The PDK used here is ASAP7 with modified .lib files: the timing, capacitance and power values were changed, while the .lef, .gds and wire RC files are unchanged. All results below are for the modified .lib, and differ from what the original PDK gives.

### src/rtl/sqrt_detector_param.sv
// Multi-cycle perfect-square detector: restoring digit-by-digit square root,
// one root bit per cycle, with start/done handshake and root/remainder outputs.
module sqrt_detector_param #(
  parameter int WIDTH = 32
) (
  input  logic               clk,
  input  logic               rst_n,
  input  logic               Go,
  input  logic [WIDTH-1:0]   in,
  output logic               busy,
  output logic               over,
  output logic [WIDTH/2-1:0] root,
  output logic [WIDTH/2:0]   rem,
  output logic               is_square
);

  localparam int HALF = WIDTH / 2;
  localparam int RW   = HALF + 2;
  localparam int CW   = (HALF > 1) ? $clog2(HALF) : 1;

  generate
    if ((WIDTH < 2) || ((WIDTH % 2) != 0)) begin : g_bad_width
      $error("sqrt_detector_param: WIDTH must be even and at least 2");
    end
  endgenerate

  typedef enum logic [1:0] {
    IDLE,
    CALC,
    DONE
  } state_t;

  state_t state, state_next;

  logic [WIDTH-1:0] op;
  logic [RW-1:0]    r;
  logic [HALF-1:0]  q;
  logic [CW-1:0]    cnt;

  logic [RW-1:0]    r_sh;
  logic [RW-1:0]    t;
  logic [RW-1:0]    r_new;
  logic [HALF-1:0]  q_new;
  logic             ge;
  logic             accept;
  logic             last;

  // The remainder never exceeds 2q, so the bits shifted out of r are always zero.
  always_comb begin
    r_sh  = RW'({r, op[WIDTH-1 -: 2]});
    t     = {q, 2'b01};
    ge    = (r_sh >= t);
    r_new = ge ? (r_sh - t) : r_sh;
    q_new = (q << 1) | HALF'(ge);
  end

  always_comb begin
    state_next = state;
    accept     = 1'b0;
    last       = 1'b0;
    case (state)
      IDLE: begin
        if (Go) begin
          accept     = 1'b1;
          state_next = CALC;
        end
      end
      CALC: begin
        if (cnt == '0) begin
          last       = 1'b1;
          state_next = DONE;
        end
      end
      DONE: begin
        if (Go) begin
          accept     = 1'b1;
          state_next = CALC;
        end else begin
          state_next = IDLE;
        end
      end
      default: state_next = IDLE;
    endcase
  end

  always_ff @(posedge clk) begin
    if (!rst_n) begin
      state <= IDLE;
    end else begin
      state <= state_next;
    end
  end

  always_ff @(posedge clk) begin
    if (!rst_n) begin
      op        <= '0;
      r         <= '0;
      q         <= '0;
      cnt       <= '0;
      root      <= '0;
      rem       <= '0;
      is_square <= 1'b0;
    end else if (accept) begin
      op  <= in;
      r   <= '0;
      q   <= '0;
      cnt <= CW'(HALF - 1);
    end else if (state == CALC) begin
      op <= op << 2;
      r  <= r_new;
      q  <= q_new;
      if (cnt != '0) begin
        cnt <= cnt - CW'(1);
      end
      if (last) begin
        root      <= q_new;
        rem       <= r_new[HALF:0];
        is_square <= (r_new == '0);
      end
    end
  end

  assign busy = (state == CALC);
  assign over = (state == DONE);

endmodule
### config.mk
export PLATFORM = asap7
export DESIGN_NAME = sqrt_detector_param
export DESIGN_NICKNAME = d
export VERILOG_FILES = /design/src/rtl/sqrt_detector_param.sv
export SDC_FILE = /design/constraint.sdc
export NUM_CORES = 1
export LEC_CHECK = 0
export BC_NLDM_LIB_FILES = /design/modified/asap7sc7p5t_AO_RVT_FF_nldm_211120.lib /design/modified/asap7sc7p5t_INVBUF_RVT_FF_nldm_220122.lib /design/modified/asap7sc7p5t_OA_RVT_FF_nldm_211120.lib /design/modified/asap7sc7p5t_SIMPLE_RVT_FF_nldm_211120.lib /design/modified/asap7sc7p5t_SEQ_RVT_FF_nldm_220123.lib
export BUFFER_PORTS_ARGS = -buffer_cell BUFx2_ASAP7_75t_R
export CORE_MARGIN = 1
export CORE_UTILIZATION = 53
export CORNER = BC
export CTS_CLUSTER_DIAMETER = 50
export DETAILED_ROUTE_END_ITERATION = 10
export PLACE_DENSITY = 0.78
export SYNTH_ARGS = -nofsm -noshare
export SYNTH_HDL_FRONTEND = slang
export SYNTH_SLANG_ARGS = --single-unit
### constraint.sdc
# times in ps, capacitances in fF
create_clock -name clk -period 290 [get_ports clk]
set_input_delay 43.5 -clock clk [delete_from_list [all_inputs] [get_ports clk]]
set_output_delay 43.5 -clock clk [all_outputs]
set_load 5 [all_outputs]
### asap7_excerpts/config.mk
# Some lines of asap7/config.mk
# A value set with ?= is a default, which the design's own settings replace.
export DONT_USE_CELLS          = *x1p*_ASAP7* *xp*_ASAP7*
export DONT_USE_CELLS          += SDF* ICG*
export IO_PLACER_H             ?= M4
export IO_PLACER_V             ?= M5
export MIN_ROUTING_LAYER       ?= M2
export MIN_CLK_ROUTING_LAYER   ?= M4
export MAX_ROUTING_LAYER       ?= M7
### asap7_excerpts/tech.lef
# Some lines of asap7/lef/asap7_tech_1x_201209.lef
LAYER M2
  TYPE ROUTING ;
  DIRECTION HORIZONTAL ;
  WIDTH 0.018 ;
  PITCH 0.045 0.036 ;
END M2
LAYER M3
  TYPE ROUTING ;
  DIRECTION VERTICAL ;
  PITCH 0.036 ;
  WIDTH 0.018 ;
END M3
LAYER M4
  TYPE ROUTING ;
  DIRECTION HORIZONTAL ;
  PITCH 0.048 ;
  WIDTH 0.024 ;
END M4
LAYER M5
  TYPE ROUTING ;
  DIRECTION VERTICAL ;
  PITCH 0.048 ;
  WIDTH 0.024 ;
END M5
LAYER M6
  TYPE ROUTING ;
  DIRECTION HORIZONTAL ;
  PITCH 0.064 ;
  WIDTH 0.032 ;
END M6
LAYER M7
  TYPE ROUTING ;
  DIRECTION VERTICAL ;
  PITCH 0.064 ;
  WIDTH 0.032 ;
  TYPE ROUTING ;
  DIRECTION VERTICAL ;
END M7
# Some lines of asap7/lef/asap7sc7p5t_28_R_1x_220121a.lef
SITE asap7sc7p5t
  CLASS CORE ;
  SIZE 0.054 BY 0.270 ;
END asap7sc7p5t
### asap7_excerpts/setRC.tcl
# Some lines of asap7/setRC.tcl
# kohm/um and fF/um, for estimates until the routed wires are extracted.
set_layer_rc -layer M2 -resistance 4.62311E-02 -capacitance 1.84542E-01
set_layer_rc -layer M3 -resistance 3.63251E-02 -capacitance 1.53955E-01
set_layer_rc -layer M4 -resistance 2.03083E-02 -capacitance 1.89434E-01
set_layer_rc -layer M5 -resistance 1.93005E-02 -capacitance 1.71593E-01
set_layer_rc -layer M6 -resistance 1.18619E-02 -capacitance 1.76146E-01
set_layer_rc -layer M7 -resistance 1.25311E-02 -capacitance 1.47030E-01
set_wire_rc -signal -resistance 3.23151E-02 -capacitance 1.73323E-01
set_wire_rc -clock -resistance 5.13971E-02 -capacitance 1.44549E-01
### asap7_excerpts/modified/cells.lib
/* Modified .lib (not the original ASAP7 values) */
/* Excerpt of the modified library that the flow read. Cells: for some kinds of gate, the type with
   the most instances after synthesis. Some cells of the worst setup path after synthesis are
   included. Delay tables are given for some arcs of that path, cut to the rows and columns near its
   slews and loads. Where several tables fit an arc's edges, the slowest sets its delay; tables that
   set no delay on this path are left out. Further tables are examples, with their first few index
   points only. Units and nominal conditions, the same in each file, are given once. Other cells,
   attributes and tables are omitted. */
/* /design/modified/asap7sc7p5t_AO_RVT_FF_nldm_211120.lib (modified) */
library (asap7sc7p5t_AO_RVT_FF_nldm_211120) {
  delay_model : table_lookup;
  capacitive_load_unit (1,ff);
  leakage_power_unit : "1pW";
  time_unit : "1ps";
  voltage_unit : "1V";
  nom_voltage : 0.77;
  lu_table_template (delay_template_7x7_x1) {
    variable_1 : input_net_transition;
    variable_2 : total_output_net_capacitance;
  }
  cell (AO32x1_ASAP7_75t_R) {
    area : 0.11664;
    leakage_power () {
      value : 79.4283;
    }
    pin (Y) {
      direction : output;
      function : "(A1 * A2 * A3) + (B1 * B2)";
      timing () {
        related_pin : "A1";
        timing_sense : positive_unate;
        timing_type : combinational;
        cell_rise (delay_template_7x7_x1) {
          index_1 ("5, 10");
          index_2 ("0.72, 1.44, 2.88");
          values ( \
            "12.8361, 14.8846, 18.3741", \
            "13.8725, 15.9165, 19.4122" \
          );
        }
      }
    }
    pin (A1) {
      direction : input;
      capacitance : 0.505899;
    }
    pin (A2) {
      direction : input;
      capacitance : 0.427461;
    }
    pin (A3) {
      direction : input;
      capacitance : 0.470878;
    }
    pin (B1) {
      direction : input;
      capacitance : 0.442177;
    }
    pin (B2) {
      direction : input;
      capacitance : 0.403211;
    }
  }
}
/* /design/modified/asap7sc7p5t_INVBUF_RVT_FF_nldm_220122.lib (modified) */
library (asap7sc7p5t_INVBUF_RVT_FF_nldm_211120) {
  lu_table_template (delay_template_7x7_x1) {
    variable_1 : input_net_transition;
    variable_2 : total_output_net_capacitance;
  }
  cell (BUFx2_ASAP7_75t_R) {
    area : 0.0729;
    leakage_power () {
      value : 61.7548;
    }
    pin (Y) {
      direction : output;
      function : "A";
      timing () {
        related_pin : "A";
        timing_sense : positive_unate;
        timing_type : combinational;
        cell_rise (delay_template_7x7_x1) {
          index_1 ("5, 10, 20");
          index_2 ("1.44, 2.88, 5.76");
          values ( \
            "9.49642, 11.2079, 14.2427", \
            "10.6375, 12.3446, 15.3813", \
            "12.6597, 14.3561, 17.3851" \
          );
        }
      }
    }
    pin (A) {
      direction : input;
      capacitance : 0.496256;
    }
  }
  cell (INVx1_ASAP7_75t_R) {
    area : 0.04374;
    leakage_power () {
      value : 24.136;
    }
    pin (Y) {
      direction : output;
      function : "!A";
      timing () {
        related_pin : "A";
        timing_sense : negative_unate;
        timing_type : combinational;
        cell_rise (delay_template_7x7_x1) {
          index_1 ("5, 10");
          index_2 ("0.72, 1.44");
          values ( \
            "4.68473, 6.46604", \
            "6.01789, 7.98289" \
          );
        }
      }
    }
    pin (A) {
      direction : input;
      capacitance : 0.615344;
    }
  }
}
/* /design/modified/asap7sc7p5t_OA_RVT_FF_nldm_211120.lib (modified) */
library (asap7sc7p5t_OA_RVT_FF_nldm_211120) {
  lu_table_template (delay_template_7x7_x1) {
    variable_1 : input_net_transition;
    variable_2 : total_output_net_capacitance;
  }
  power_lut_template (power_template_7x7_x1) {
    variable_1 : input_transition_time;
    variable_2 : total_output_net_capacitance;
  }
  cell (OA211x2_ASAP7_75t_R) {
    area : 0.11664;
    leakage_power () {
      value : 78.0077;
    }
    pin (Y) {
      direction : output;
      function : "(A1 * B * C) + (A2 * B * C)";
      internal_power () {
        related_pin : "C";
        when : "(!A1 * A2 * B)";
        rise_power (power_template_7x7_x1) {
          index_1 ("5, 10");
          index_2 ("1.44, 2.88");
          values ( \
            "0.370063, 0.379737", \
            "0.366631, 0.375978" \
          );
        }
      }
    }
    pin (A1) {
      direction : input;
      capacitance : 0.519519;
    }
    pin (A2) {
      direction : input;
      capacitance : 0.547602;
    }
    pin (B) {
      direction : input;
      capacitance : 0.419536;
    }
    pin (C) {
      direction : input;
      capacitance : 0.429371;
    }
  }
  cell (OAI21x1_ASAP7_75t_R) {
    area : 0.11664;
    pin (Y) {
      direction : output;
      function : "(!A1 * !A2) + (!B)";
      timing () {
        related_pin : "A2";
        timing_sense : negative_unate;
        timing_type : combinational;
        cell_fall (delay_template_7x7_x1) {
          index_1 ("10, 20");
          index_2 ("2.88, 5.76, 11.52");
          values ( \
            "10.7403, 16.1162, 26.7794", \
            "12.4305, 18.004, 28.6739" \
          );
        }
      }
    }
    pin (A1) {
      direction : input;
      capacitance : 1.18964;
    }
    pin (A2) {
      direction : input;
      capacitance : 1.03576;
    }
    pin (B) {
      direction : input;
      capacitance : 1.32373;
    }
  }
}
/* /design/modified/asap7sc7p5t_SIMPLE_RVT_FF_nldm_211120.lib (modified) */
library (asap7sc7p5t_SIMPLE_RVT_FF_nldm_250407) {
  lu_table_template (delay_template_7x7) {
    variable_1 : input_net_transition;
    variable_2 : total_output_net_capacitance;
  }
  power_lut_template (power_template_7x7) {
    variable_1 : input_transition_time;
    variable_2 : total_output_net_capacitance;
  }
  cell (AND2x2_ASAP7_75t_R) {
    area : 0.08748;
    cell_leakage_power : 61.231;
    leakage_power () {
      value : 61.231;
    }
    pin (Y) {
      direction : output;
      function : "(A * B)";
    }
    pin (A) {
      direction : input;
      capacitance : 0.429801;
    }
    pin (B) {
      direction : input;
      capacitance : 0.438528;
    }
  }
  cell (AND3x1_ASAP7_75t_R) {
    area : 0.08748;
    pin (Y) {
      direction : output;
      function : "(A * B * C)";
      timing () {
        related_pin : "A";
        timing_sense : positive_unate;
        timing_type : combinational;
        cell_rise (delay_template_7x7) {
          index_1 ("10, 20, 40");
          index_2 ("0.72, 1.44");
          values ( \
            "23.0259, 26.4726", \
            "26.396, 29.8608", \
            "30.9355, 34.435" \
          );
        }
      }
    }
    pin (A) {
      direction : input;
      capacitance : 0.496525;
    }
    pin (B) {
      direction : input;
      capacitance : 0.46546;
    }
    pin (C) {
      direction : input;
      capacitance : 0.490517;
    }
  }
  cell (AND4x1_ASAP7_75t_R) {
    area : 0.10206;
    pin (Y) {
      direction : output;
      function : "(A * B * C * D)";
      timing () {
        related_pin : "C";
        timing_sense : positive_unate;
        timing_type : combinational;
        cell_rise (delay_template_7x7) {
          index_1 ("20, 40, 80");
          index_2 ("0.72, 1.44");
          values ( \
            "31.1438, 34.9753", \
            "34.068, 38.0223", \
            "38.7166, 42.758" \
          );
        }
      }
    }
    pin (A) {
      direction : input;
      capacitance : 0.499768;
    }
    pin (B) {
      direction : input;
      capacitance : 0.466533;
    }
    pin (C) {
      direction : input;
      capacitance : 0.465204;
    }
    pin (D) {
      direction : input;
      capacitance : 0.478843;
    }
  }
  cell (MAJx2_ASAP7_75t_R) {
    area : 0.13122;
    cell_leakage_power : 97.9634;
    leakage_power () {
      value : 97.9634;
    }
    pin (Y) {
      direction : output;
      function : "(A * B) + (A * C) + (B * C)";
      timing () {
        related_pin : "A";
        timing_sense : positive_unate;
        timing_type : combinational;
        cell_rise (delay_template_7x7) {
          index_1 ("5, 10");
          index_2 ("1.44, 2.88, 5.76");
          values ( \
            "15.4061, 17.7897, 21.8672", \
            "16.7451, 19.125, 23.1926" \
          );
        }
      }
    }
    pin (A) {
      direction : input;
      capacitance : 0.455461;
    }
    pin (B) {
      direction : input;
      capacitance : 0.862983;
    }
    pin (C) {
      direction : input;
      capacitance : 0.743171;
    }
  }
  cell (NAND2x1_ASAP7_75t_R) {
    area : 0.08748;
    cell_leakage_power : 56.9578;
    leakage_power () {
      value : 56.9578;
    }
    pin (Y) {
      direction : output;
      function : "(!A) + (!B)";
    }
    pin (A) {
      direction : input;
      capacitance : 0.981872;
    }
    pin (B) {
      direction : input;
      capacitance : 0.9833;
    }
  }
  cell (NAND2x2_ASAP7_75t_R) {
    area : 0.1458;
    pin (Y) {
      direction : output;
      function : "(!A) + (!B)";
      timing () {
        related_pin : "A";
        timing_sense : negative_unate;
        timing_type : combinational;
        cell_rise (delay_template_7x7) {
          index_1 ("10, 20, 40");
          index_2 ("1.44, 2.88, 5.76");
          values ( \
            "10.003, 12.175, 16.3923", \
            "13.081, 15.6807, 20.0806", \
            "17.5238, 20.8674, 26.6048" \
          );
        }
      }
    }
    pin (A) {
      direction : input;
      capacitance : 1.91017;
    }
    pin (B) {
      direction : input;
      capacitance : 2.0218;
    }
  }
  cell (NOR2x1_ASAP7_75t_R) {
    area : 0.08748;
    cell_leakage_power : 32.111;
    leakage_power () {
      value : 32.111;
    }
    pin (Y) {
      direction : output;
      function : "(!A * !B)";
      timing () {
        related_pin : "A";
        timing_sense : negative_unate;
        timing_type : combinational;
        cell_rise (delay_template_7x7) {
          index_1 ("5, 10");
          index_2 ("0.72, 1.44, 2.88");
          values ( \
            "6.79579, 8.68784, 12.3885", \
            "8.01646, 9.9689, 13.688" \
          );
        }
      }
    }
    pin (A) {
      direction : input;
      capacitance : 0.795291;
    }
    pin (B) {
      direction : input;
      capacitance : 0.806059;
    }
  }
  cell (OR2x2_ASAP7_75t_R) {
    area : 0.08748;
    cell_leakage_power : 65.1474;
    leakage_power () {
      value : 65.1474;
    }
    pin (Y) {
      direction : output;
      function : "(A) + (B)";
    }
    pin (A) {
      direction : input;
      capacitance : 0.396142;
    }
    pin (B) {
      direction : input;
      capacitance : 0.394709;
    }
  }
  cell (OR4x1_ASAP7_75t_R) {
    area : 0.10206;
    pin (Y) {
      direction : output;
      function : "(A) + (B) + (C) + (D)";
      timing () {
        related_pin : "B";
        timing_sense : positive_unate;
        timing_type : combinational;
        cell_fall (delay_template_7x7) {
          index_1 ("5, 10, 20");
          index_2 ("0.72, 1.44");
          values ( \
            "16.3789, 18.3682", \
            "17.0332, 19.0173", \
            "18.5101, 20.4892" \
          );
        }
      }
    }
    pin (A) {
      direction : input;
      capacitance : 0.453282;
    }
    pin (B) {
      direction : input;
      capacitance : 0.423415;
    }
    pin (C) {
      direction : input;
      capacitance : 0.42251;
    }
    pin (D) {
      direction : input;
      capacitance : 0.435006;
    }
  }
  cell (XNOR2x1_ASAP7_75t_R) {
    area : 0.17496;
    pin (Y) {
      direction : output;
      function : "(A * B) + (!A * !B)";
      timing () {
        related_pin : "A";
        timing_sense : positive_unate;
        timing_type : combinational;
        when : "B";
        cell_rise (delay_template_7x7) {
          index_1 ("10, 20, 40, 80");
          index_2 ("0.72, 1.44, 2.88");
          values ( \
            "15.8119, 17.26, 19.7225", \
            "18.4939, 19.9454, 22.4295", \
            "22.2359, 23.702, 26.24", \
            "27.2863, 28.8289, 31.4066" \
          );
        }
      }
    }
    pin (A) {
      direction : input;
      capacitance : 1.16004;
    }
    pin (B) {
      direction : input;
      capacitance : 1.17248;
    }
  }
  cell (XNOR2x2_ASAP7_75t_R) {
    area : 0.16038;
    cell_leakage_power : 115.774;
    leakage_power () {
      value : 115.774;
    }
    pin (Y) {
      direction : output;
      function : "(A * B) + (!A * !B)";
      internal_power () {
        related_pin : "B";
        rise_power (power_template_7x7) {
          index_1 ("5, 10");
          index_2 ("1.44, 2.88");
          values ( \
            "2.10127, 2.13443", \
            "2.08119, 2.11237" \
          );
        }
      }
    }
    pin (A) {
      direction : input;
      capacitance : 0.746746;
    }
    pin (B) {
      direction : input;
      capacitance : 0.699895;
    }
  }
}
/* /design/modified/asap7sc7p5t_SEQ_RVT_FF_nldm_220123.lib (modified) */
library (asap7sc7p5t_SEQ_RVT_FF_nldm_220123) {
  lu_table_template (delay_template_7x7) {
    variable_1 : input_net_transition;
    variable_2 : total_output_net_capacitance;
  }
  power_lut_template (passive_power_template_7x1) {
    variable_1 : input_transition_time;
  }
  cell (DFFHQNx1_ASAP7_75t_R) {
    area : 0.2916;
    leakage_power () {
      value : 161.247;
    }
    pin (QN) {
      direction : output;
      function : "IQN";
      timing () {
        related_pin : "CLK";
        timing_sense : non_unate;
        timing_type : rising_edge;
        cell_rise (delay_template_7x7) {
          index_1 ("5, 10");
          index_2 ("2.88, 5.76");
          values ( \
            "42.1076, 51.133", \
            "43.6315, 52.6772" \
          );
        }
      }
    }
    pin (CLK) {
      direction : input;
      capacitance : 0.401948;
      internal_power () {
        when : "(!D * !QN)";
        fall_power (passive_power_template_7x1) {
          index_1 ("5, 10, 20");
          values ( \
            "0.985416, 0.977462, 0.970383" \
          );
        }
      }
    }
    pin (D) {
      direction : input;
      capacitance : 0.478439;
    }
    ff (IQN,IQNN) {
      clocked_on : "CLK";
      next_state : "!D";
    }
  }
}
Results with the modified .lib:
Word level (Yosys, flattened, before mapping). Cells that the tools add are included.

Bits in registers: 104. Input port bits: 35. Output and inout bits: 36. Word-level logic and storage cells: 43.

$add $sub $neg: 2. Magnitude comparators: 1. Equality and inequality tests: 4. Muxes and demuxes: 14. Bitwise operators: 3. Reduce and logical (&&, ||, !) cells: 11.

Operators with widths (number): 32-bit 2-to-1 mux (2); 18-bit greater-or-equal comparator (1); 18-bit logical NOT (1); 18-bit 2-to-1 mux (1); 18-bit subtractor (1); 16-bit by 1-bit OR with 16-bit output (1); 4-bit 2-to-1 mux (3); 2-bit case mux with 3 select lines (1); 1-bit 2-to-1 mux (5); 4-bit logical NOT (1); 2-bit 2-to-1 mux (2); 2-bit AND reduction (2); 2-bit nonzero test (2); 4-bit nonzero test (1); 2-bit OR reduction (2); 4-bit by 1-bit subtractor with 4-bit output, second input constant (1); 3-bit AND reduction (1); 2-bit by 1-bit equality test with 1-bit output, second input constant (1); 2-bit equality test, second input constant (1); 2-bit logical NOT (1); 2-bit by 1-bit inequality test with 1-bit output, second input constant (1); 2-bit inequality test, second input constant (1); 1-bit NOT (2).

Depth between registers and ports, before layout.
Depth after elaboration: 5. Gate-level depth with buffers: 12. Depth with buffers taken out: 12.

Worst setup path after synthesis. No wires, ideal clock.

Kind: register to register. From: register q[3]. To: register is_square. Setup time: 15.2 ps. Arrival: 275.5 ps. Data required time: 274.8 ps. Path slack: -0.6 ps. Stages on the path, launching flop included: 12. Buffers on the path: 0. Period minus slack after synthesis: 290.6 ps. Path through: DFFHQNx1 > XNOR2x1 > AND4x1 > OA31x2 > OA21x2 > OAI21x1 > NAND2x2 > AND3x1 > XNOR2x2 > OR4x1 > OR5x1 > OAI21x1.

Word-level cells in the longest chain between the ends: 3. Elaborated cells on any way between the ends: 4. Those cells by class: add/sub: 1; order compare: 1; mux: 1; reduce/logical: 1.

Ends and longest elaborated chain: start: declaration (RTL line 37) `logic [HALF-1:0] q;`; start signal: assignment (RTL line 111) `q <= q_new;`; 18-bit subtractor or 18-bit greater-or-equal comparator (tied branches) (RTL line 53, 52); 18-bit 2-to-1 mux * (RTL line 53) `r_new = ge ? (r_sh - t) : r_sh;`; 18-bit logical NOT * (RTL line 118) `is_square <= (r_new == '0);`; end signal: assignment (RTL line 118); end: declaration (RTL line 14) `output logic is_square`.

Every way passes the cells marked *; elsewhere a longest branch is shown, timed or not. A chain may end at the register's enable or synchronous reset.

Worst setup path in the final report.
From: register op[31]. To: register r[15].

Word-level cells in the longest chain between the ends: 2. Elaborated cells on any way between the ends: 3. Those cells by class: add/sub: 1; order compare: 1; mux: 1.

Ends and longest elaborated chain: start: declaration (RTL line 35) `logic [WIDTH-1:0] op;`; start signal: assignment (RTL line 104) `op <= in;`; start signal: assignment (RTL line 109) `op <= op << 2;`; 18-bit subtractor or 18-bit greater-or-equal comparator (tied branches) (RTL line 53, 52); 18-bit 2-to-1 mux * (RTL line 53); end signal: assignment (RTL line 110) `r <= r_new;`; end: declaration (RTL line 36) `logic [RW-1:0] r;`.

Marks and branches as above.

Use of the excerpt's cells after synthesis.
Instances and area: DFFHQNx1 (number 104, area 30.326 um^2); INVx1 (number 100, area 4.374 um^2); OA211x2 (number 53, area 6.182 um^2); AND2x2 (number 36, area 3.149 um^2); NAND2x1 (number 34, area 2.974 um^2); BUFx2 (number 34, area 2.479 um^2); XNOR2x2 (number 33, area 5.293 um^2); AO32x1 (number 29, area 3.383 um^2); OR2x2 (number 28, area 2.449 um^2); OAI21x1 (number 24, area 2.799 um^2); XNOR2x1 (number 9, area 1.575 um^2); NOR2x1 (number 9, area 0.787 um^2); AND3x1 (number 6, area 0.525 um^2); MAJx2 (number 5, area 0.656 um^2); AND4x1 (number 5, area 0.510 um^2); OR4x1 (number 2, area 0.204 um^2); NAND2x2 (number 1, area 0.146 um^2); other types (21) (number 110, area 12.932 um^2); total (number 622, area 80.744 um^2).

Slew, load and delay along the worst setup path after synthesis. No wires, ideal clock.

Kind: register to register. Clock arrival at the launching flip-flop: 0.0 ps.

Arc by arc: DFFHQNx1 (timing arc CLK to QN, edge in and out rise to rise, input transition 0.0 ps, output load 3.34 fF, cell delay 42.0 ps, arrival at the output 42.0 ps); XNOR2x1 (timing arc A to Y, edge in and out rise to rise, input transition 28.2 ps, output load 1.88 fF, cell delay 22.3 ps, arrival at the output 64.3 ps); AND4x1 (timing arc C to Y, edge in and out rise to rise, input transition 21.6 ps, output load 0.53 fF, cell delay 30.4 ps, arrival at the output 94.7 ps); OA31x2 (timing arc B1 to Y, edge in and out rise to rise, input transition 12.5 ps, output load 2.54 fF, cell delay 23.1 ps, arrival at the output 117.7 ps); OA21x2 (timing arc A1 to Y, edge in and out rise to rise, input transition 12.1 ps, output load 2.46 fF, cell delay 18.3 ps, arrival at the output 136.0 ps); OAI21x1 (timing arc A2 to Y, edge in and out rise to fall, input transition 10.9 ps, output load 7.05 fF, cell delay 18.7 ps, arrival at the output 154.7 ps); NAND2x2 (timing arc A to Y, edge in and out fall to rise, input transition 34.8 ps, output load 3.72 fF, cell delay 21.1 ps, arrival at the output 175.8 ps); AND3x1 (timing arc A to Y, edge in and out rise to rise, input transition 23.9 ps, output load 0.70 fF, cell delay 27.2 ps, arrival at the output 203.0 ps); XNOR2x2 (timing arc B to Y, edge in and out rise to fall, input transition 12.4 ps, output load 1.41 fF, cell delay 26.4 ps, arrival at the output 229.4 ps); OR4x1 (timing arc B to Y, edge in and out fall to fall, input transition 8.7 ps, output load 0.39 fF, cell delay 15.9 ps, arrival at the output 245.3 ps); OR5x1 (timing arc E to Y, edge in and out fall to fall, input transition 5.6 ps, output load 1.04 fF, cell delay 22.8 ps, arrival at the output 268.1 ps); OAI21x1 (timing arc A2 to Y, edge in and out fall to rise, input transition 9.0 ps, output load 0.48 fF, cell delay 7.4 ps, arrival at the output 275.5 ps).

Arrival: 275.5 ps. Data required time: 274.8 ps. Path slack: -0.6 ps.

Results with the modified .lib:
==> impl_metrics.toml <==
[drt]
drt_iter0_markers = 156
drtAntennaViolNets = 0
avgRoutedWirePerCell_um = 2.02
vias_per_cell = 7.37
via_count = 5848
route.m4.wl_um = 183
drtPass1Iterations = 5
highest_layer = "M5"
wl_m2_um = 623
drc = 0
routed-wl-m3_um = 741
totalWireLength_um = 1600

[setup_path]
critPathMaxStageDelay_ps = 39
setup.worst_path.class = "reg2reg"
crit_path_cell_trace = "AND2x4, FAx1, AO21x1, AO211x2, AND3x2, OA211x2, AO32x1, XNOR2x1, AND2x4, XNOR2x1, AO21x1, AND3x2"
required_ps = 317
worst_setup_path_end_kind = "flop"
r2r-start = "op[31]"
cp_slowest_cell = "DFFHQNx1"
crit_fanout = 3
worst_ep_arrival_time_ps = 307
crit_path_start = "op[31]"
startpoint_type = "flop"

[timing]
fmax_mhz = 3570
slew_headroom_pct = 65.7
finClkSkew_ps = 3.01
slew_viol_final = 0
tns_ps = 0
whs_ps = 23.3
min_period_ps = 280
fin_crit_sh_pct = 96.6
setup_violations = 0
rsz0062_at_grt = "false"
finalHoldViolCount = 0
tightest_slew_ps = 110

[grt]
gr-usage-all-layers_pct = 9.58
grt_pass1_vias = 5320
grt_pass1_wl_um = 2590
grt_max_degree = 52
overflow = 0

[cells_and_area]
layoutNonFillerInstCount = 794
drive_gt1_share_pct = 43.3
nNetsFinal = 735
utilization_pct = 60.6
area_growth_pct = 12.2
antennaDiodeCount = 0

[placement]
io_buffers = 70
hpwl_um = 1180
globalplace.congestion = 0.558
post-place-cells = 778

[logic_synthesis]
ys_top_cells_by_area = "DFFHQNx1 (38%), OA211x2 (7.7%), XNOR2x2 (6.6%)"
synth_commonest_cells = "DFFHQNx1 (104), INVx1 (100), OA211x2 (53)"
dominantRegCellSynth = "DFFHQNx1"
syn_area_um2 = 80.7
synthXorXnorAreaFrac_pct = 8.70
yosysSeqAreaShare_pct = 37.6
synth_compound_area_share_pct = 27.9
async_reset_ff_share_pct = 0
synth_top_area_share_pct = 37.6
synth_comb_area_leader = "compound AO/OA/AOI/OAI gates"
synth_cell_type_count = 38
yosys_register_bits = 104
synthAdderAreaFrac_pct = 1.07
yosys_warnings = 1
synth_area_per_cell_um2 = 0.130
synth_cells = 622
synth-simple-area-share_pct = 16.0
synth_top_area_cell = "DFFHQNx1"
synthesis.nets = 658
yosysMostFrequentCell = "DFFHQNx1"

[flow_run]
drv_cap = 0

[clock_network]
postCtsHoldBufs = 0
clockBufferDepth = 2
htree_levels = 3
cts_resized = 0
cts_setup_buffers = 0
numCtsBuffers = 9
cts.sinks = 104
cts_tree = "done"
root_buffer = "BUFx4"
worstSkewPairLatency_ps = 36
clk_transition_reported_paths_ps = 16

[power]
p_leak_nw = 51.1
peakVddDrop_mv = 19.9
power.density_mw_per_mm2 = 50300

[die]
start_util_pct = 54.0
io_pins = 71
die_area_um2 = 206
core_area_um2 = 150
rows = 45
die_w_um = 14.3
die_h_um = 14.3

[worst_hold_path]
min_from = "in[0]"
hp-class = "in2reg"

[outcome]
status = "completed"
cell type report:
type / count / area [µm²]
clock buffers: 10 / 1.24
well taps: 90 / 2.62
multi-input cells: 382 / 43.4
inverters: 100 / 4.37
clock inverters: 6 / 0.744
fillers: 774 / 59.0
repair buffers: 102 / 7.90
flip-flops and latches: 104 / 30.3
cells in the final DEF, fill, tap and decap left out, types with 2 or more instances in the layout:
| cell | Yosys | routed |
|---|---|---|
| AO32x1 | 29 | 29 |
| NAND2x1 | 34 | 34 |
| BUFx2 | 34 | 70 |
| XNOR2x1 | 9 | 9 |
| AND2x4 | 4 | 5 |
| OR2x2 | 28 | 28 |
| OA21x2 | 21 | 21 |
| INVx2 | 0 | 2 |
| OA211x2 | 53 | 53 |
| OAI22x1 | 4 | 4 |
| NOR2x1 | 9 | 9 |
| AOI21x1 | 3 | 3 |
| OAI21x1 | 24 | 24 |
| INVx1 | 100 | 100 |
| DFFHQNx1 | 104 | 104 |
| AND3x2 | 2 | 2 |
| BUFx4 | 0 | 9 |
| AO221x1 | 20 | 20 |
| BUFx3 | 1 | 32 |
| AO22x1 | 4 | 4 |
| AND3x1 | 6 | 6 |
| AOI211x1 | 2 | 2 |
| AND2x2 | 36 | 35 |
| AO21x1 | 27 | 27 |
| NOR3x1 | 2 | 2 |
| AND4x1 | 5 | 5 |
| MAJx2 | 5 | 5 |
| OR4x1 | 2 | 2 |
| XNOR2x2 | 33 | 33 |
| INVx6 | 0 | 2 |
| OR3x1 | 11 | 11 |
kinds of logic after synthesis:
logic type | after synthesis
flip-flops | 104
adder cells (fa/ha/maj) | 6
AO/OA/AOI/OAI | 192
buffers and inverters | 136
XOR/XNOR | 43
AND/OR/NAND/NOR | 141
metal layers:
metal,up-vias,GRT usage (%)
M7,-,0
M6,0,0
M5,0,2.98
M4,65,3.06
M3,380,17.6
M2,3128,23.3
M1,2275,-
worst paths after layout:
check	endpoint	slack [ps]	depth (start not counted)
worst max-delay path	r[15]	10	12
worst min-delay path	op[0]	23	2
worst max register to register	r[15]	10	12
worst min register to register	rem[16]	37	1
through the flow:
step | power [mW] | instance area, µm² | worst slack [ps]
final | 4.56 | 90.6 | 9.97
after global routing | 4.68 | 90.6 | 0.916
after CTS | 4.56 | 90.6 | 9.30
after detailed placement | 4.25 | 88.6 | 6.66
after global placement | 4.24 | 88.6 | 8.63
after floorplan | 3.88 | 80.7 | 0.551
flip-flops by register name, summed over array words and instances, names as in the netlist:
name	count
r	16
root	16
q	16
is_square	1
rem	17
state	2
op	32
cnt	4
power breakdown:
group	total [mW]	leakage, nW	internal (mW)	switching, mW
logic	3.30	32.0	2.22	1.08
clock network	0.327	1.02	0.158	0.169
registers	0.940	18.2	0.896	0.0442
total	4.56	51.1	3.27	1.29
worst max-delay path: cells and delay by family (launching register included):
kind / cells / cell delay (ps)
and+or+nand+nor: 4 / 101
AOI/OAI and AO/OA: 5 / 81
DFF: 1 / 39
xor gates and xnor gates: 2 / 34
adders and majority gates: 1 / 16
Note: power is estimated with default switching activity, not from simulation.
